This design was run with modified .lib files in place of the original ASAP7 PDK's. Gate delays, capacitances and power were changed (see the excerpt below), so these are not the results of the original ASAP7. The PDK's .lef, .gds and wire RC files are unchanged.

[src/rtl/idex_stage_reg.sv]
// ID/EX pipeline register: latches decoded ID fields, resolves the destination and the EX forwarding selects, and bubbles load-use hazards.
// Latency: ID fields appear on ex_* one cycle after capture; load_use_o is combinational.
// Backpressure: stall_i freezes every register; load_use_o asks ID to hold while this stage inserts a bubble.
module idex_stage_reg #(
    parameter int DATA_W = 32,
    parameter int REG_W  = 5,
    parameter int CTRL_W = 16
) (
    input  logic              clk_i,
    input  logic              rst_i,
    input  logic              stall_i,
    input  logic              flush_i,
    input  logic              id_valid_i,
    input  logic [DATA_W-1:0] id_pc_i,
    input  logic [DATA_W-1:0] id_rs_data_i,
    input  logic [DATA_W-1:0] id_rt_data_i,
    input  logic [DATA_W-1:0] id_imm_i,
    input  logic [REG_W-1:0]  id_rs_i,
    input  logic [REG_W-1:0]  id_rt_i,
    input  logic [REG_W-1:0]  id_rd_i,
    input  logic [1:0]        id_regdst_i,
    input  logic              id_uses_rs_i,
    input  logic              id_uses_rt_i,
    input  logic              id_alusrc_i,
    input  logic              id_wen_i,
    input  logic              id_mem_read_i,
    input  logic [CTRL_W-1:0] id_ctrl_i,
    input  logic              mem_wen_i,
    input  logic [REG_W-1:0]  mem_wreg_i,
    output logic              load_use_o,
    output logic              ex_valid_o,
    output logic [DATA_W-1:0] ex_pc_o,
    output logic [DATA_W-1:0] ex_rs_data_o,
    output logic [DATA_W-1:0] ex_rt_data_o,
    output logic [DATA_W-1:0] ex_imm_o,
    output logic [CTRL_W-1:0] ex_ctrl_o,
    output logic              ex_wen_o,
    output logic              ex_mem_read_o,
    output logic [REG_W-1:0]  ex_wreg_o,
    output logic [1:0]        ex_fwd_a_sel_o,
    output logic [1:0]        ex_fwd_b_sel_o,
    output logic [1:0]        ex_fwd_st_sel_o
);

    localparam logic [1:0] SEL_RF    = 2'b00;
    localparam logic [1:0] SEL_EXMEM = 2'b01;
    localparam logic [1:0] SEL_MEMWB = 2'b10;
    localparam logic [1:0] SEL_IMM   = 2'b11;

    typedef struct packed {
        logic              valid;
        logic [DATA_W-1:0] pc;
        logic [DATA_W-1:0] rs_data;
        logic [DATA_W-1:0] rt_data;
        logic [DATA_W-1:0] imm;
        logic [CTRL_W-1:0] ctrl;
        logic              wen;
        logic              mem_read;
        logic [REG_W-1:0]  wreg;
        logic [1:0]        fwd_a;
        logic [1:0]        fwd_b;
        logic [1:0]        fwd_st;
    } ex_t;

    ex_t              ex_q;
    ex_t              ex_d;
    logic [REG_W-1:0] wreg_d;
    logic [1:0]       fwd_rs;
    logic [1:0]       fwd_rt;

    // The instruction now in EX reaches MEM on this edge, so it outranks the one already in MEM.
    function automatic logic [1:0] fwd_sel(
        input logic             uses,
        input logic [REG_W-1:0] src,
        input logic             ex_v,
        input logic             ex_w,
        input logic [REG_W-1:0] ex_r,
        input logic             m_w,
        input logic [REG_W-1:0] m_r
    );
        logic [1:0] sel;
        sel = SEL_RF;
        if (uses && src != '0) begin
            if (ex_v && ex_w && ex_r == src)
                sel = SEL_EXMEM;
            else if (m_w && m_r == src)
                sel = SEL_MEMWB;
        end
        return sel;
    endfunction

    // Hazard: consumer in ID needs a value a load in EX has not produced yet.
    assign load_use_o = ~stall_i & id_valid_i & ex_q.valid & ex_q.mem_read &
                        (ex_q.wreg != '0) &
                        ((id_uses_rs_i & (id_rs_i == ex_q.wreg)) |
                         (id_uses_rt_i & (id_rt_i == ex_q.wreg)));

    // Destination mux; 11 means no architectural destination.
    always_comb begin
        wreg_d = '0;
        case (id_regdst_i)
            2'b00:   wreg_d = id_rt_i;
            2'b01:   wreg_d = id_rd_i;
            2'b10:   wreg_d = REG_W'(31);
            default: wreg_d = '0;
        endcase
    end

    // Build the value captured into EX, including forwarding selects resolved now.
    always_comb begin
        fwd_rs = fwd_sel(id_uses_rs_i, id_rs_i, ex_q.valid, ex_q.wen, ex_q.wreg,
                         mem_wen_i, mem_wreg_i);
        fwd_rt = fwd_sel(id_uses_rt_i, id_rt_i, ex_q.valid, ex_q.wen, ex_q.wreg,
                         mem_wen_i, mem_wreg_i);
        ex_d          = '0;
        ex_d.valid    = id_valid_i;
        ex_d.pc       = id_pc_i;
        ex_d.rs_data  = id_rs_data_i;
        ex_d.rt_data  = id_rt_data_i;
        ex_d.imm      = id_imm_i;
        ex_d.ctrl     = id_ctrl_i;
        ex_d.wen      = id_wen_i & id_valid_i & (wreg_d != '0);
        ex_d.mem_read = id_mem_read_i;
        ex_d.wreg     = wreg_d;
        ex_d.fwd_a    = fwd_rs;
        ex_d.fwd_b    = id_alusrc_i ? SEL_IMM : fwd_rt;
        ex_d.fwd_st   = fwd_rt;
    end

    // Pipeline register: reset > flush > stall > load-use bubble > capture.
    always_ff @(posedge clk_i or posedge rst_i) begin
        if (rst_i)
            ex_q <= '0;
        else if (flush_i)
            ex_q <= '0;
        else if (stall_i)
            ex_q <= ex_q;
        else if (load_use_o)
            ex_q <= '0;
        else
            ex_q <= ex_d;
    end

    assign ex_valid_o      = ex_q.valid;
    assign ex_pc_o         = ex_q.pc;
    assign ex_rs_data_o    = ex_q.rs_data;
    assign ex_rt_data_o    = ex_q.rt_data;
    assign ex_imm_o        = ex_q.imm;
    assign ex_ctrl_o       = ex_q.ctrl;
    assign ex_wen_o        = ex_q.wen;
    assign ex_mem_read_o   = ex_q.mem_read;
    assign ex_wreg_o       = ex_q.wreg;
    assign ex_fwd_a_sel_o  = ex_q.fwd_a;
    assign ex_fwd_b_sel_o  = ex_q.fwd_b;
    assign ex_fwd_st_sel_o = ex_q.fwd_st;

endmodule

[config.mk]
export PLATFORM = asap7
export DESIGN_NAME = idex_stage_reg
export DESIGN_NICKNAME = d
export VERILOG_FILES = /design/src/rtl/idex_stage_reg.sv
export SDC_FILE = /design/constraint.sdc
export NUM_CORES = 1
export LEC_CHECK = 0
export BUFFER_PORTS_ARGS = -buffer_cell BUFx3_ASAP7_75t_R
export CELL_PAD_IN_SITES_DETAIL_PLACEMENT = 0
export CELL_PAD_IN_SITES_GLOBAL_PLACEMENT = 2
export CORE_MARGIN = 2
export CORE_UTILIZATION = 31
export CORNER = WC
export DETAILED_ROUTE_END_ITERATION = 8
export PLACE_DENSITY = 0.84
export SETUP_SLACK_MARGIN = 10.0
export SYNTH_ARGS = -nofsm -noshare
export SYNTH_HDL_FRONTEND = slang
export SYNTH_SLANG_ARGS = --single-unit
export TNS_END_PERCENT = 30
export WC_NLDM_LIB_FILES = /design/modified/asap7sc7p5t_AO_RVT_SS_nldm_211120.lib /design/modified/asap7sc7p5t_INVBUF_RVT_SS_nldm_220122.lib /design/modified/asap7sc7p5t_OA_RVT_SS_nldm_211120.lib /design/modified/asap7sc7p5t_SIMPLE_RVT_SS_nldm_211120.lib /design/modified/asap7sc7p5t_SEQ_RVT_SS_nldm_220123.lib
[constraint.sdc]
# times in ps, capacitances in fF
create_clock -name clk_i -period 800 [get_ports clk_i]
set_clock_uncertainty 15 [all_clocks]
set_input_delay 0 -clock clk_i [delete_from_list [all_inputs] [get_ports clk_i]]
set_output_delay 0 -clock clk_i [all_outputs]
set_load 5 [all_outputs]
[asap7_excerpts/config.mk]
# Some lines of asap7/config.mk
# The design's config.mk overrides what is set with ?=.
export DONT_USE_CELLS          = *x1p*_ASAP7* *xp*_ASAP7*
export DONT_USE_CELLS          += SDF* ICG*
export MIN_ROUTING_LAYER       ?= M2
export MIN_CLK_ROUTING_LAYER   ?= M4
export MAX_ROUTING_LAYER       ?= M7
[asap7_excerpts/tech.lef]
# Some lines of asap7/lef/asap7_tech_1x_201209.lef
LAYER M1
  TYPE ROUTING ;
  DIRECTION VERTICAL ;
  PITCH 0.036 ;
  WIDTH 0.018 ;
END M1
LAYER M2
  TYPE ROUTING ;
  DIRECTION HORIZONTAL ;
  WIDTH 0.018 ;
  PITCH 0.045 0.036 ;
END M2
LAYER M3
  TYPE ROUTING ;
  DIRECTION VERTICAL ;
  PITCH 0.036 ;
  WIDTH 0.018 ;
END M3
LAYER M4
  TYPE ROUTING ;
  DIRECTION HORIZONTAL ;
  PITCH 0.048 ;
  WIDTH 0.024 ;
END M4
LAYER M5
  TYPE ROUTING ;
  DIRECTION VERTICAL ;
  PITCH 0.048 ;
  WIDTH 0.024 ;
END M5
LAYER M6
  TYPE ROUTING ;
  DIRECTION HORIZONTAL ;
  PITCH 0.064 ;
  WIDTH 0.032 ;
END M6
LAYER M7
  TYPE ROUTING ;
  DIRECTION VERTICAL ;
  PITCH 0.064 ;
  WIDTH 0.032 ;
  TYPE ROUTING ;
  DIRECTION VERTICAL ;
END M7
# Some lines of asap7/lef/asap7sc7p5t_28_R_1x_220121a.lef
SITE asap7sc7p5t
  CLASS CORE ;
  SIZE 0.054 BY 0.270 ;
END asap7sc7p5t
[asap7_excerpts/setRC.tcl]
# Some lines of asap7/setRC.tcl
# Resistance in kohm and capacitance in fF, per um of wire. Final timing uses extracted values instead.
set_layer_rc -layer M2 -resistance 4.62311E-02 -capacitance 1.84542E-01
set_layer_rc -layer M3 -resistance 3.63251E-02 -capacitance 1.53955E-01
set_layer_rc -layer M4 -resistance 2.03083E-02 -capacitance 1.89434E-01
set_layer_rc -layer M5 -resistance 1.93005E-02 -capacitance 1.71593E-01
set_layer_rc -layer M6 -resistance 1.18619E-02 -capacitance 1.76146E-01
set_layer_rc -layer M7 -resistance 1.25311E-02 -capacitance 1.47030E-01
set_wire_rc -signal -resistance 3.23151E-02 -capacitance 1.73323E-01
set_wire_rc -clock -resistance 5.13971E-02 -capacitance 1.44549E-01
[asap7_excerpts/modified/cells.lib]
/* Modified .lib (not the original ASAP7 values) */
/* Excerpt of the modified library that the flow read. Cells: for some kinds of gate, the type with
   the most instances after synthesis of run 1. Some cells of the worst setup path after layout of
   run 1 are included. Delay tables are given for some arcs of that path, cut to the rows and
   columns near its slews and loads. The other tables are samples, cut to their first index points.
   Units and nominal conditions, the same in each file, are given once. Everything else is left out.
   */
/* /design/modified/asap7sc7p5t_AO_RVT_SS_nldm_211120.lib (modified) */
library (asap7sc7p5t_AO_RVT_SS_nldm_211120) {
  delay_model : table_lookup;
  capacitive_load_unit (1,ff);
  leakage_power_unit : "1pW";
  time_unit : "1ps";
  voltage_unit : "1V";
  nom_voltage : 0.63;
  lu_table_template (delay_template_7x7_x1) {
    variable_1 : input_net_transition;
    variable_2 : total_output_net_capacitance;
  }
  power_lut_template (power_template_7x7_x1) {
    variable_1 : input_transition_time;
    variable_2 : total_output_net_capacitance;
  }
  cell (AO32x1_ASAP7_75t_R) {
    area : 0.11664;
    leakage_power () {
      value : 833.383;
    }
    pin (Y) {
      direction : output;
      function : "(A1 * A2 * A3) + (B1 * B2)";
      timing () {
        related_pin : "A1";
        timing_sense : positive_unate;
        timing_type : combinational;
        cell_rise (delay_template_7x7_x1) {
          index_1 ("5, 10");
          index_2 ("0.72, 1.44, 2.88");
          values ( \
            "36.6395, 43.2985, 54.9383", \
            "38.1808, 44.857, 56.4572" \
          );
        }
      }
      internal_power () {
        related_pin : "B2";
        when : "(!A1 * !A2 * !A3 * B1)";
        rise_power (power_template_7x7_x1) {
          index_1 ("5, 10, 20");
          index_2 ("0.72, 1.44");
          values ( \
            "0.0656323, 0.0676574", \
            "0.0645135, 0.066623", \
            "0.0629927, 0.064875" \
          );
        }
      }
    }
    pin (A1) {
      direction : input;
      capacitance : 0.354903;
    }
    pin (A2) {
      direction : input;
      capacitance : 0.290969;
    }
    pin (A3) {
      direction : input;
      capacitance : 0.327677;
    }
    pin (B1) {
      direction : input;
      capacitance : 0.315698;
    }
    pin (B2) {
      direction : input;
      capacitance : 0.283551;
    }
  }
}
/* /design/modified/asap7sc7p5t_INVBUF_RVT_SS_nldm_220122.lib (modified) */
library (asap7sc7p5t_INVBUF_RVT_SS_nldm_211120) {
  lu_table_template (delay_template_7x7_x1) {
    variable_1 : input_net_transition;
    variable_2 : total_output_net_capacitance;
  }
  power_lut_template (power_template_7x7_x1) {
    variable_1 : input_transition_time;
    variable_2 : total_output_net_capacitance;
  }
  cell (BUFx16f_ASAP7_75t_R) {
    area : 0.32076;
    pin (Y) {
      direction : output;
      function : "A";
      timing () {
        related_pin : "A";
        timing_sense : positive_unate;
        timing_type : combinational;
        cell_fall (delay_template_7x7_x1) {
          index_1 ("20, 40, 80");
          index_2 ("23.04, 46.08");
          values ( \
            "51.0028, 61.7818", \
            "60.2144, 70.941", \
            "75.3355, 86.3094" \
          );
        }
      }
    }
    pin (A) {
      direction : input;
      capacitance : 1.61039;
    }
  }
  cell (BUFx2_ASAP7_75t_R) {
    area : 0.0729;
    leakage_power () {
      value : 1338.99;
    }
    pin (Y) {
      direction : output;
      function : "A";
      internal_power () {
        related_pin : "A";
        rise_power (power_template_7x7_x1) {
          index_1 ("5, 10");
          index_2 ("1.44, 2.88");
          values ( \
            "0.0807911, 0.0844709", \
            "0.0796742, 0.0832307" \
          );
        }
      }
    }
    pin (A) {
      direction : input;
      capacitance : 0.37481;
    }
  }
  cell (INVx1_ASAP7_75t_R) {
    area : 0.04374;
    leakage_power () {
      value : 579.87;
    }
    pin (Y) {
      direction : output;
      function : "!A";
    }
    pin (A) {
      direction : input;
      capacitance : 0.613492;
    }
  }
  cell (INVx2_ASAP7_75t_R) {
    area : 0.05832;
    pin (Y) {
      direction : output;
      function : "!A";
      timing () {
        related_pin : "A";
        timing_sense : negative_unate;
        timing_type : combinational;
        cell_rise (delay_template_7x7_x1) {
          index_1 ("20, 40");
          index_2 ("1.44, 2.88, 5.76");
          values ( \
            "15.2958, 20.552, 30.3888", \
            "20.25, 27.6055, 38.3344" \
          );
        }
      }
    }
    pin (A) {
      direction : input;
      capacitance : 1.17592;
    }
  }
}
/* /design/modified/asap7sc7p5t_OA_RVT_SS_nldm_211120.lib (modified) */
library (asap7sc7p5t_OA_RVT_SS_nldm_211120) {
  lu_table_template (delay_template_7x7_x1) {
    variable_1 : input_net_transition;
    variable_2 : total_output_net_capacitance;
  }
  cell (OA21x2_ASAP7_75t_R) {
    area : 0.10206;
    leakage_power () {
      value : 2495.68;
    }
    pin (Y) {
      direction : output;
      function : "(A1 * B) + (A2 * B)";
      timing () {
        related_pin : "A1";
        timing_sense : positive_unate;
        timing_type : combinational;
        cell_rise (delay_template_7x7_x1) {
          index_1 ("5, 10, 20");
          index_2 ("1.44, 2.88");
          values ( \
            "38.0486, 45.3594", \
            "39.9778, 47.2986", \
            "44.3277, 51.6136" \
          );
        }
      }
    }
    pin (A1) {
      direction : input;
      capacitance : 0.497615;
    }
    pin (A2) {
      direction : input;
      capacitance : 0.526636;
    }
    pin (B) {
      direction : input;
      capacitance : 0.51566;
    }
  }
}
/* /design/modified/asap7sc7p5t_SIMPLE_RVT_SS_nldm_211120.lib (modified) */
library (asap7sc7p5t_SIMPLE_RVT_SS_nldm_211120) {
  lu_table_template (delay_template_7x7_x1) {
    variable_1 : input_net_transition;
    variable_2 : total_output_net_capacitance;
  }
  cell (AND2x2_ASAP7_75t_R) {
    area : 0.08748;
    leakage_power () {
      value : 2100.37;
    }
    pin (Y) {
      direction : output;
      function : "(A * B)";
    }
    pin (A) {
      direction : input;
      capacitance : 0.420646;
    }
    pin (B) {
      direction : input;
      capacitance : 0.460965;
    }
  }
  cell (AND5x1_ASAP7_75t_R) {
    area : 0.11664;
    pin (Y) {
      direction : output;
      function : "(A * B * C * D * E)";
      timing () {
        related_pin : "E";
        timing_sense : positive_unate;
        timing_type : combinational;
        cell_fall (delay_template_7x7_x1) {
          index_1 ("80, 160");
          index_2 ("5.76, 11.52");
          values ( \
            "102.999, 137.671", \
            "125.972, 160.637" \
          );
        }
      }
    }
    pin (A) {
      direction : input;
      capacitance : 0.452163;
    }
    pin (B) {
      direction : input;
      capacitance : 0.407101;
    }
    pin (C) {
      direction : input;
      capacitance : 0.405856;
    }
    pin (D) {
      direction : input;
      capacitance : 0.405586;
    }
    pin (E) {
      direction : input;
      capacitance : 0.441324;
    }
  }
  cell (NAND2x1_ASAP7_75t_R) {
    area : 0.08748;
    leakage_power () {
      value : 540.547;
    }
    pin (Y) {
      direction : output;
      function : "(!A) + (!B)";
      timing () {
        related_pin : "A";
        timing_sense : negative_unate;
        timing_type : combinational;
        cell_rise (delay_template_7x7_x1) {
          index_1 ("5, 10");
          index_2 ("0.72, 1.44");
          values ( \
            "19.776, 26.0467", \
            "21.9483, 28.2728" \
          );
        }
      }
    }
    pin (A) {
      direction : input;
      capacitance : 0.924899;
    }
    pin (B) {
      direction : input;
      capacitance : 0.924444;
    }
  }
  cell (NOR2x1_ASAP7_75t_R) {
    area : 0.08748;
    leakage_power () {
      value : 1027.92;
    }
    pin (Y) {
      direction : output;
      function : "(!A * !B)";
      timing () {
        related_pin : "A";
        timing_sense : negative_unate;
        timing_type : combinational;
        cell_rise (delay_template_7x7_x1) {
          index_1 ("5, 10, 20");
          index_2 ("0.72, 1.44, 2.88");
          values ( \
            "21.1959, 28.2641, 42.2461", \
            "23.6767, 30.7973, 44.8368", \
            "27.9713, 35.1451, 49.27" \
          );
        }
      }
    }
    pin (A) {
      direction : input;
      capacitance : 0.78037;
    }
    pin (B) {
      direction : input;
      capacitance : 0.793193;
    }
  }
  cell (OR2x2_ASAP7_75t_R) {
    area : 0.08748;
    pin (Y) {
      direction : output;
      function : "(A) + (B)";
      timing () {
        related_pin : "B";
        timing_sense : positive_unate;
        timing_type : combinational;
        cell_fall (delay_template_7x7_x1) {
          index_1 ("40, 80");
          index_2 ("2.88, 5.76, 11.52");
          values ( \
            "81.8734, 95.8357, 120.293", \
            "98.3814, 112.802, 137.543" \
          );
        }
      }
    }
    pin (A) {
      direction : input;
      capacitance : 0.477764;
    }
    pin (B) {
      direction : input;
      capacitance : 0.491689;
    }
  }
  cell (OR5x1_ASAP7_75t_R) {
    area : 0.11664;
    leakage_power () {
      value : 471.398;
    }
    pin (Y) {
      direction : output;
      function : "(A) + (B) + (C) + (D) + (E)";
      timing () {
        related_pin : "D";
        timing_sense : positive_unate;
        timing_type : combinational;
        cell_fall (delay_template_7x7_x1) {
          index_1 ("10, 20");
          index_2 ("1.44, 2.88");
          values ( \
            "126.744, 144.966", \
            "129.922, 148.16" \
          );
        }
      }
    }
    pin (A) {
      direction : input;
      capacitance : 0.487889;
    }
    pin (B) {
      direction : input;
      capacitance : 0.439086;
    }
    pin (C) {
      direction : input;
      capacitance : 0.437526;
    }
    pin (D) {
      direction : input;
      capacitance : 0.438819;
    }
    pin (E) {
      direction : input;
      capacitance : 0.476387;
    }
  }
  cell (TIEHIx1_ASAP7_75t_R) {
    area : 0.04374;
    leakage_power () {
      value : 0.58683;
    }
    pin (H) {
      direction : output;
      function : "1";
    }
  }
  cell (XOR2x2_ASAP7_75t_R) {
    area : 0.16038;
    leakage_power () {
      value : 2699.05;
    }
    pin (Y) {
      direction : output;
      function : "(A * !B) + (!A * B)";
      timing () {
        related_pin : "A";
        timing_sense : positive_unate;
        timing_type : combinational;
        when : "!B";
        cell_rise (delay_template_7x7_x1) {
          index_1 ("5, 10, 20");
          index_2 ("1.44, 2.88");
          values ( \
            "39.1999, 46.4454", \
            "40.9284, 48.1584", \
            "43.9059, 51.1357" \
          );
        }
      }
    }
    pin (A) {
      direction : input;
      capacitance : 0.821837;
    }
    pin (B) {
      direction : input;
      capacitance : 0.874121;
    }
  }
}
/* /design/modified/asap7sc7p5t_SEQ_RVT_SS_nldm_220123.lib (modified) */
library (asap7sc7p5t_SEQ_RVT_SS_nldm_220123) {
  lu_table_template (delay_template_7x7) {
    variable_1 : input_net_transition;
    variable_2 : total_output_net_capacitance;
  }
  power_lut_template (passive_power_template_7x1) {
    variable_1 : input_transition_time;
  }
  cell (DFFASRHQNx1_ASAP7_75t_R) {
    area : 0.37908;
    leakage_power () {
      value : 3323.64;
    }
    pin (QN) {
      direction : output;
      function : "IQN";
      timing () {
        related_pin : "CLK";
        timing_sense : non_unate;
        timing_type : rising_edge;
        cell_fall (delay_template_7x7) {
          index_1 ("10, 20, 40, 80");
          index_2 ("2.88, 5.76, 11.52");
          values ( \
            "145.935, 174.275, 219.403", \
            "151.018, 179.37, 224.471", \
            "160.559, 188.892, 234.041", \
            "175.812, 204.174, 249.33" \
          );
        }
      }
    }
    pin (CLK) {
      direction : input;
      capacitance : 0.351525;
      internal_power () {
        when : "(!D * !RESETN * !SETN * !QN)";
        rise_power (passive_power_template_7x1) {
          index_1 ("5, 10");
          values ( \
            "0.210145, 0.208589" \
          );
        }
      }
    }
    pin (D) {
      direction : input;
      capacitance : 0.427527;
    }
    pin (RESETN) {
      direction : input;
      capacitance : 0.57026;
    }
    pin (SETN) {
      direction : input;
      capacitance : 0.831392;
    }
    ff (IQN,IQNN) {
      clear : "!SETN";
      clocked_on : "CLK";
      next_state : "!D";
      preset : "!RESETN";
    }
  }
}
Results with the modified .lib:
* Use of the excerpt's cells after synthesis of run 1 *
instances and area
  library cell                   number  area of all instances (um^2)
  BUFx2                          166     12.101
  INVx1                          166     7.261
  DFFASRHQNx1                    158     59.895
  AO32x1                         155     18.079
  XOR2x2                         20      3.208
  OA21x2                         6       0.612
  AND2x2                         4       0.350
  NOR2x1                         4       0.350
  OR5x1                          3       0.350
  AND5x1                         2       0.233
  NAND2x1                        1       0.087
  OR2x2                          1       0.087
  TIEHIx1                        1       0.044
  types not in the excerpt (11)  66      6.211
  all cells                      753     108.869

* Cell delays on the worst setup path of the routed design of run 1 *
With extracted wires. A load is pins plus wire; the timer also models wire resistance, so a delay can differ from the table's value at that load.

start of the path
  kind = register to output
  clock arrival at the launching flip-flop = 147.2 ps

arc by arc
  library cell  arc        edges         wire delay to the input (ps)  input slew (ps)  load capacitance (fF)  cell delay (ps)
  DFFASRHQNx1   CLK -> QN  rise -> fall  0.0                           29.1             3.17                   158.1
  AND5x1        E -> Y     fall -> fall  0.3                           87.5             0.57                   73.9
  OR5x1         D -> Y     fall -> fall  0.1                           16.7             2.20                   138.3
  OR2x2         B -> Y     fall -> fall  0.2                           70.2             3.44                   97.0
  BUFx16f       A -> Y     fall -> fall  0.2                           47.6             23.35                  58.4
  INVx2         A -> Y     fall -> rise  2.6                           38.2             1.13                   18.2
  BUFx6f        A -> Y     rise -> rise  0.1                           20.5             5.29                   36.8

end of the path
  arrival time = 732.2 ps
  data required time = 785.0 ps
  slack = 52.8 ps

Results with the modified .lib:
==> results of run 1 <==
routing by layer:
metal	wire length, microns	global-route usage	part of all wire
M4	605	0.0523	0.16
M6	4	0	0.0011
M3	1690	0.140	0.46
M7	0	0	0
M5	224	0.0319	0.060
M2	1190	0.159	0.32
registers in the layout, summed over array words and instances, names as in the netlist, 2 cells and up:
register         flops
ex_ctrl_o           16
ex_fwd_a_sel_o       2
ex_fwd_b_sel_o       2
ex_fwd_st_sel_o      2
ex_imm_o            32
ex_pc_o             32
ex_rs_data_o        32
ex_rt_data_o        32
ex_wreg_o            5
final timing paths:
kind                                          from                  to  slack, ps  cells past startpoint
max in group asynchronous                    rst_i    ex_rs_data_o[20]        637                      7
worst max-delay path                  ex_wreg_o[3]          load_use_o         53                      6
worst min-delay path              id_rt_data_i[23]    ex_rt_data_o[23]        -34                      5
min in group asynchronous                    rst_i     ex_rt_data_o[1]         24                      7
worst max register to register        ex_wreg_o[3]         ex_pc_o[28]         54                      8
worst min register to register  ex_fwd_st_sel_o[0]  ex_fwd_st_sel_o[0]        115                      2
area by class of cell:
type,instances,area share
tie cells,158,0.0386
repair buffers,883,0.392
flip-flops and latches,158,0.334
multi-input cells,219,0.144
well taps,136,0.0221
inverters,166,0.0408
clock buffers,22,0.0234
clock inverters,10,0.00431
worst register-to-register path: stages, from the launching register on:
cell         delay, ps
DFFASRHQNx1        158
AND5x1              74
OR5x1              138
OR2x2               97
BUFx6f              46
BUFx8               63
AO32x1              69
BUFx2               39
BUFx2               36
cell usage after synthesis, types with 3 or more instances:
cell type,instances,area share
BUFx3,43,0.035
AO32x1,155,0.17
AO21x1,8,0.0064
DFFASRHQNx1,158,0.55
BUFx2,166,0.11
INVx1,166,0.067
OA21x2,6,0.0056
AND2x2,4,0.0032
OR5x1,3,0.0032
OR4x1,3,0.0028
XOR2x2,20,0.029
NOR2x1,4,0.0032
cells by family after synthesis:
family / Yosys count
other cells: 1
buf+inv: 375
simple gates: 24
flops: 158
compound gates: 175
xor+xnor: 20
cell usage in the layout (no fill, tap or decap), types with 2 or more instances in the layout:
cell type / instances
BUFx2: 539
BUFx3: 334
INVx1: 164
DFFASRHQNx1: 158
TIEHIx1: 158
AO32x1: 155
XOR2x2: 20
BUFx10: 16
BUFx6f: 9
AO21x1: 8
OA21x2: 6
INVx4: 5
AND2x2: 4
NOR2x1: 4
INVx3: 4
OR5x1: 3
OR4x1: 3
INVx2: 3
AND5x1: 2
OR3x1: 2
AND3x1: 2
OAI21x1: 2
OA211x2: 2
BUFx12f: 2
BUFx4f: 2
power by group through the flow:
stage	clock, W	sequential (W)	combinational (W)
after floorplan	0	0.000137	0.0000522
after global placement	0	0.000137	0.0000717
after detailed placement	0	0.000137	0.0000718
after CTS	0.000119	0.000134	0.0000825
after global routing	0.000125	0.000134	0.000102
final	0.000116	0.000134	0.0000961
metrics by stage:
step                total power (W)  instances  cell area (sq um)  worst slack, ps  hold slack, ps
global placement           0.000209       1180                134              137            10.7
detailed placement         0.000209       1180                134              136            10.8
finish                     0.000346       1752                179             52.8           -34.2
global route               0.000361       1752                179             12.9           -47.8
CTS                        0.000335       1457                157             14.7            -142
floorplan                  0.000189        910                116              127            18.8
timing repair:
| item | 4_1_cts | 5_1_grt |
|---|---|---|
| resized for setup | 2 | 4 |
| pin swaps | 0 | 2 |
| setup buffers | 0 | 1 |
| cloned | 0 | 1 |
| hold buffers | 245 | 293 |
| hold endpoints to repair | 316 | 158 |
| setup endpoints to repair | 1 | 1 |
==> out/results.tsv, run 1 <==
metric	value	unit
crit path max fanout	40	
crit path launch type	flop	
share of cells above drive strength 1	0.588	
Clk pwr share	0.334	
nets	1780	
Adder-Cell Fraction of Synth Area	0	
Port-buffer cells	335	
share of power burned in combinational logic	0.278	
sw frac	0.350	
first-pass GRT wire length	4.97	mm
root buf cell	BUFx4	
Net Sw Power	0.000121	W
Lkg Pwr	1520	nW
max-cap violations	0	
minimum clock period	747	ps
clock latency at the later pin of the worst-skew pair	148	ps
H-tree levels	4	
crit path kind	flop to primary output	
CTS Sinks	158	
Fin Hold WS	-34.2	ps
Worst Setup End Kind	primary output	
Num CTS Buffers	17	
Wirelength per Cell	2.12	microns
Yosys warnings	1	
PwrDens	1930	nW/um^2
post-route ant nets	0	
slowest CP cell	DFFASRHQNx1	
vias in the first global route	8670	
gr usage total	0.0772	
CP top delay family	simple AND/OR/NAND/NOR gates	
height of the chip	22.7	microns
Fill cells	1681	
pin count of the biggest net entering global routing	119	
Initial DRC Count	254	
Slew HR	0.216	
std cell rows	68	
via count	10600	
sequential share of power	0.388	
CTS tree	built	
# IOs	336	
area of the multi-input gates	25.8	sq um
crit path DAT	732	ps
Syn Area/Cell	0.145	sq um
Netlist cell types	24	
placer congestion estimate	0.564	
Clock Path Buffers	2	
Seq. cell area	59.9	sq um
Vias per Instance	6.06	
Area Growth Syn to Fin	64.5	%
FMAX	1.34	GHz
Final Hold Viols	125	
largest family of logic cells by synthesized area	buffers and inverters	
register bit count reported by yosys	158	
Synth Cell Area	109	sq um
WL final	3.71	mm
Compound-Gate Fraction of Synth Area	0.186	
maximum vdd drop	0.934	mV
Post-synth top flop	DFFASRHQNx1	
Worst Tran Pin Value	251	ps
Detail Placement HPWL	2.32	mm
clock-pin slew on the worst setup and hold paths	30	ps
post-synthesis sequential area ratio	0.550	
fin. max-slew vios	0	
P_int	0.000223	W
Initial Utilization	0.317	
GRT overflow	0	
Post-synth ARST share	1.00	
RSZ-0062 raised after global routing	false	
outcome	finished with violations	
CP required	785	ps
Die Span X	22.7	microns
post-synthesis xor/xnor area fraction	0.0295	
crit-path cells	AND5x1 -> OR5x1 -> OR2x2 -> BUFx16f -> INVx2 -> BUFx6f	
Final Cycle Share	0.934	
core area	343	sq um
Setup TNS Final	0	ps
Syn Inst Count	753	
simple-gate share of the synthesized area	0.0218	
Util after Layout	0.522	
Remaining DRCs	0	
worst hold path class	input pin to flop	
Antenna Cells	0	
TritonRoute pass-1 iters	4	
crit path buf inv count	3	
DIE AREA	517	sq um
violated checks	negative hold slack	
slowest stage delay, CP	158	ps
final setup violating endpoints	0	
Note: power is estimated with default switching activity, not from simulation.
==> inputs of run 2 (changes only) <==
ABC_AREA = 1   (was not set)
Results with the modified .lib:
==> out/results.tsv, run 2 <==
metric	value	unit	change
Top Layer Used	M5		
Final Hold Viols	154		+23%
Worst Setup End Kind	flop		
Wirelength per Cell	1.83	microns	-14%
FMAX	1.33	GHz	-0.95%
CTS Sinks	158		unchanged
Slew HR	0.219		+0.00341
sw frac	0.358		+0.00749
Vias per Instance	5.48		-9.5%
via count	11200		+5.4%
Post-synth ARST share	1.00		unchanged
first-pass GRT wire length	5.29	mm	+6.3%
Clock Path Buffers	2		unchanged
Setup TNS Final	0	ps	unchanged
crit path max fanout	44		+10%
max-cap violations	0		unchanged
Netlist cell types	25		+4.2%
Lkg Pwr	1680	nW	+11%
Fin Hold WS	-82.3	ps	-48.1 ps
CTS tree	built		
post-route insts no fill	2040		+16%
outcome	finished with violations		
crit path launch type	flop		
post-synthesis sequential area ratio	0.542		-0.00827
H-tree levels	4		unchanged
crit path kind	flop to flop		
RSZ-0062 raised after global routing	false		
P_int	0.000229	W	+2.6%
nets	2066		+16%
DIE AREA	524	sq um	+1.3%
CP required	892	ps	+107 ps
Port-buffer cells	335		unchanged
Commonest cells post-synth	334 x INVx1, 158 x DFFASRHQNx1, 154 x AOI22x1		
Detail Placement HPWL	2.53	mm	+9.1%
Initial Utilization	0.316		-0.00165
vias in the first global route	9435		+8.8%
Synth Cell Area	111	sq um	+1.5%
Synth top area share	0.542		-0.00827
Remaining DRCs	0		unchanged
area leader, netlist	DFFASRHQNx1		
M2 Wirelength	1.27	mm	+6.9%
fin. max-slew vios	0		unchanged
clock latency at the later pin of the worst-skew pair	146	ps	about the same
GRT overflow	0		unchanged
share of power burned in combinational logic	0.316		+0.038
crit path DAT	846	ps	+114 ps
Syn Area/Cell	0.143	sq um	-0.97%
share of cells above drive strength 1	0.544		-0.0449
final setup violating endpoints	0		unchanged
placed cells	1380		+17%
most frequent cells in the layout	632 x BUFx2, 335 x BUFx3, 333 x INVx1, 158 x DFFASRHQNx1, 158 x TIEHIx1		
Util after Layout	0.571		+0.0488
maximum vdd drop	0.911	mV	-2.4%
placer congestion estimate	0.559		-0.94%
Area contributors post-synth	DFFASRHQNx1 54%, AOI22x1 20%, INVx1 13%		
Clk pwr share	0.310		-0.024
quantity of gates resized following cts	0		-2
Worst Tran Pin Value	250	ps	-1.09 ps
Yosys warnings	1		unchanged
PwrDens	1800	nW/um^2	-6.9%
Net Sw Power	0.000128	W	+6.1%
Syn Inst Count	772		+2.5%
violated checks	negative hold slack		
count leader, synth	INVx1		
pin count of the biggest net entering global routing	70		-41%
# IOs	336		unchanged
Antenna Cells	0		unchanged
Final Cycle Share	0.943		+0.00899
Num CTS Buffers	17		unchanged
Initial DRC Count	183		-28%
post-route ant nets	0		unchanged
worst hold path class	input pin to flop		
Die Span X	22.9	microns	+0.62%
core area	350	sq um	+2.1%
Post-CTS Setup Bufs	0		unchanged
register bit count reported by yosys	158		unchanged
clock-pin slew on the worst setup and hold paths	29	ps	-2 ps
std cell rows	69		+1.5%
height of the chip	22.9	microns	+0.62%
TritonRoute pass-1 iters	4		unchanged
root buf cell	BUFx4		
M3 WL post-DR	1.83	mm	+8.1%
WL final	3.74	mm	+0.67%
Post-synth top flop	DFFASRHQNx1		
minimum clock period	754	ps	+7.19 ps
WL M4	392	microns	-35%
gr usage total	0.0799		+0.00268
Area Growth Syn to Fin	80.8	%	
sequential share of power	0.374		-0.014
most common cell after layout, fill and taps aside	BUFx2		
==> run 2: cell count changes after synthesis, moves of 5 or more <==
cell / before / now
XOR2x2: 20 / 0
NAND2x1: 1 / 14
NOR2x1: 4 / 9
AOI21x1: 0 / 10
AND3x1: 2 / 13
BUFx6f: 0 / 11
BUFx3: 43 / 1
XNOR2x2: 0 / 15
AO32x1: 155 / 0
BUFx2: 166 / 19
AOI22x1: 1 / 154
INVx1: 166 / 334
==> run 2: timing repair <==
action                                  CTS  global route
endpoints found under the hold margin   316           265
endpoints found under the setup margin    0             0
hold buffers                            284           344
==> run 2: area by class of cell <==
type                            count  area [sq um]
Clock inverter                      5         0.292
Multi-Input combinational cell    242          32.3
Inverter                          336          14.8
Tap cell                          138          4.02
Clock buffer                       27          4.61
Timing Repair Buffer              976          77.1
Sequential cell                   158          59.9
Fill cell                        1823           150
Tie cell                          158          6.91
==> run 2: stage by stage <==
step | hold slack (ps) | cell area, sq um | worst slack, ps | total power [W]
floorplan | -17.5 | 117 | 127 | 0.000193
global placement | 14.0 | 149 | 149 | 0.000223
detailed placement | 14.7 | 149 | 142 | 0.000223
CTS | -152 | 175 | 69.7 | 0.000347
global route | -94.8 | 200 | 19.3 | 0.000376
finish | -82.3 | 200 | 45.6 | 0.000359
==> run 2: power groups by stage <==
stage               logic [W]  registers, W  clock network [W]
global placement    0.0000854      0.000137                  0
floorplan           0.0000557      0.000137                  0
global route         0.000121      0.000135           0.000121
detailed placement  0.0000855      0.000137                  0
finish               0.000113      0.000134           0.000111
CTS                 0.0000980      0.000134           0.000115
==> run 2: cells by family (layout without fill, tap and decap cells) <==
logic type	count (synthesis)	after routing	synth area share
compound gates	180	180	0.231
flops	158	158	0.542
simple gates	47	47	0.0394
buf+inv	371	1344	0.165
xor+xnor	15	15	0.0218
other cells	1	158	0.000396
==> run 2: layer usage <==
layer  GRT usage  up-vias
M7             0        -
M4        0.0395      218
M2         0.159     5903
M5        0.0397        0
M1             -     4392
M3         0.156      674
M6             0        0
==> run 2: worst max-delay path, cell delays in order (launching register included) <==
cell	delay, ps
DFFASRHQNx1	167
XNOR2x2	71
NOR2x1	36
NAND3x1	54
NAND2x1	27
AOI21x1	38
BUFx6f	54
BUFx6f	76
AOI22x1	38
BUFx2	58
INVx1	14
BUFx2	31
==> run 2: path summary, 6_finish.rpt <==
check	from	end	slack, ps	depth (start not counted)
max in group asynchronous	rst_i	ex_fwd_a_sel_o[1]	648	7
setup / recovery	ex_wreg_o[0]	ex_rs_data_o[20]	46	11
hold / removal	id_rt_i[2]	ex_wreg_o[2]	-82	4
setup reg to reg	ex_wreg_o[0]	ex_rs_data_o[20]	46	11
min in group asynchronous	rst_i	ex_rs_data_o[29]	21	7
hold reg to reg	ex_fwd_st_sel_o[1]	ex_fwd_st_sel_o[1]	113	3
==> inputs of run 3 (changes only) <==
BUFFER_PORTS_ARGS = not set   (was -buffer_cell BUFx3_ASAP7_75t_R)
CORE_UTILIZATION = 35   (was 31)
DONT_BUFFER_PORTS = 1   (was not set)
PLACE_DENSITY = 0.8   (was 0.84)
clock period = 608 ps   (was 800 ps; I/O delays follow)
Results with the modified .lib:
==> out/results.tsv, run 3 (synthesis results as in run 2) <==
metric	value	unit	change
outcome	finished with violations		
violated checks	negative hold slack, negative setup slack		
CP required	694	ps	-197 ps
placed cells	1052		-24%
Final Cycle Share	1.00		+0.0585
M3 WL post-DR	1.58	mm	-14%
WL final	3.42	mm	-8.6%
TritonRoute pass-1 iters	4		unchanged
clock-pin slew on the worst setup and hold paths	30	ps	+2 ps
Seq. cell area	59.9	sq um	unchanged
placer congestion estimate	0.577		+3.2%
fin. max-slew vios	0		unchanged
Worst Setup End Kind	flop		
sequential share of power	0.395		+0.021
Slew HR	0.244		+0.0249
nets	1605		-22%
Lkg Pwr	1130	nW	-32%
Setup TNS Final	-0.879	ps	-0.879 ps
Vias per Instance	6.04		+10%
M2 Wirelength	1.09	mm	-14%
clock latency at the later pin of the worst-skew pair	146	ps	about the same
# IOs	336		unchanged
pin count of the biggest net entering global routing	83		+19%
std cell rows	65		-5.8%
H-tree levels	4		unchanged
Clk pwr share	0.345		+0.035
crit path launch type	flop		
Port-buffer cells	0		-100%
first-pass GRT wire length	4.59	mm	-13%
most common cell after layout, fill and taps aside	BUFx2		
maximum vdd drop	1.36	mV	+49%
vias in the first global route	7733		-18%
area of the multi-input gates	32.3	sq um	unchanged
Wirelength per Cell	2.17	microns	+19%
Final Hold Viols	156		+1.3%
crit path kind	flop to flop		
Tot Pwr	0.000448	W	+25%
Remaining DRCs	0		unchanged
Initial Utilization	0.356		+0.0399
FMAX	1.64	GHz	+24%
Detail Placement HPWL	2.34	mm	-7.5%
Die Span X	21.8	microns	-4.9%
worst hold path class	input pin to flop		
Fin Hold WS	-143	ps	-61.0 ps
PwrDens	2730	nW/um^2	+52%
crit path max fanout	9		-80%
crit path DAT	695	ps	-151 ps
height of the chip	21.8	microns	-4.9%
final setup violating endpoints	1		+1
max-cap violations	0		unchanged
post-route ant nets	0		unchanged
WL M4	498	microns	+27%
P_int	0.000281	W	+23%
share of power burned in combinational logic	0.261		-0.055
sw frac	0.370		+0.0117
gr usage total	0.0771		-0.00280
CTS tree	built		
minimum clock period	609	ps	-145 ps
Num CTS Buffers	17		unchanged
Worst Tran Pin Value	242	ps	-7.98 ps
Fill cells	1439		-21%
DIE AREA	474	sq um	-9.5%
via count	9493		-15%
core area	311	sq um	-11%
post-route insts no fill	1571		-23%
Area Growth Syn to Fin	48.3	%	
most frequent cells in the layout	482 x BUFx2, 333 x INVx1, 158 x DFFASRHQNx1, 158 x TIEHIx1, 154 x AOI22x1		
share of cells above drive strength 1	0.398		-0.146
worst setup margin	-0.879	ps	-46.5 ps
Initial DRC Count	187		+2.2%
GRT overflow	0		unchanged
Net Sw Power	0.000166	W	+29%
Antenna Cells	0		unchanged
root buf cell	BUFx4		
RSZ-0062 raised after global routing	true		
Clock Path Buffers	2		unchanged
CTS Sinks	158		unchanged
-- run 3: worst max-delay path: stages, from the launching register on --
cell	delay [ps]
DFFASRHQNx1	159
XNOR2x2	70
NOR2x1	34
NAND3x1	53
NAND2x1	28
AOI21x1	31
BUFx6f	58
BUFx4	67
AOI22x1	21
INVx1	25
-- run 3: timing repair --
action / CTS / global route
cloned: 1 / 2
endpoints found under the hold margin: 316 / 156
hold buffers: 218 / 264
endpoints found under the setup margin: 124 / 155
setup buffers: 2 / 0
pin swaps: 26 / 22
-- run 3: final timing paths --
path / cells past startpoint / from / slack [ps] / to
setup / recovery: 9 / ex_wreg_o[1] / -0.9 / ex_pc_o[20]
hold / removal: 3 / stall_i / -143 / ex_wen_o
setup reg to reg: 9 / ex_wreg_o[1] / -0.9 / ex_pc_o[20]
hold reg to reg: 3 / ex_pc_o[27] / 151 / ex_pc_o[27]
max in group asynchronous: 7 / rst_i / 459 / ex_imm_o[13]
min in group asynchronous: 6 / rst_i / 10 / ex_pc_o[1]
-- run 3: per-stage QoR --
step	hold WS, ps	util	setup WS [ps]	instance area [sq um]
after floorplan	-17.5	-	22.4	117
after global placement	-17.4	0.392	-1.78	122
after detailed placement	-16.8	0.392	-3.21	122
after CTS	-150	0.463	-0.246	144
after global routing	-152	0.527	-24.6	164
final	-143	0.527	-0.879	164
-- run 3: layout make-up --
| class | instances | area share |
|---|---|---|
| Inverter | 336 | 0.0902 |
| Clock inverter | 8 | 0.00409 |
| Tie cell | 158 | 0.0422 |
| Multi-Input combinational cell | 242 | 0.197 |
| Clock buffer | 24 | 0.0279 |
| Tap cell | 130 | 0.0231 |
| Sequential cell | 158 | 0.365 |
| Timing Repair Buffer | 515 | 0.250 |
-- run 3: power groups by stage --
stage               sequential [W]  combinational, W  clock (W)
floorplan                 0.000180         0.0000732          0
global placement          0.000180         0.0000845          0
detailed placement        0.000181         0.0000846          0
CTS                       0.000177          0.000101   0.000158
global route              0.000177          0.000124   0.000167
finish                    0.000177          0.000117   0.000154
-- run 3: per-layer routing --
layer / part of all wire / up-vias / global-route usage
M6: 0 / 0 / 0
M5: 0.073 / 2 / 0.0332
M7: 0 / - / 0
M2: 0.32 / 5030 / 0.150
M4: 0.15 / 208 / 0.0543
M1: - / 3470 / -
M3: 0.46 / 783 / 0.144
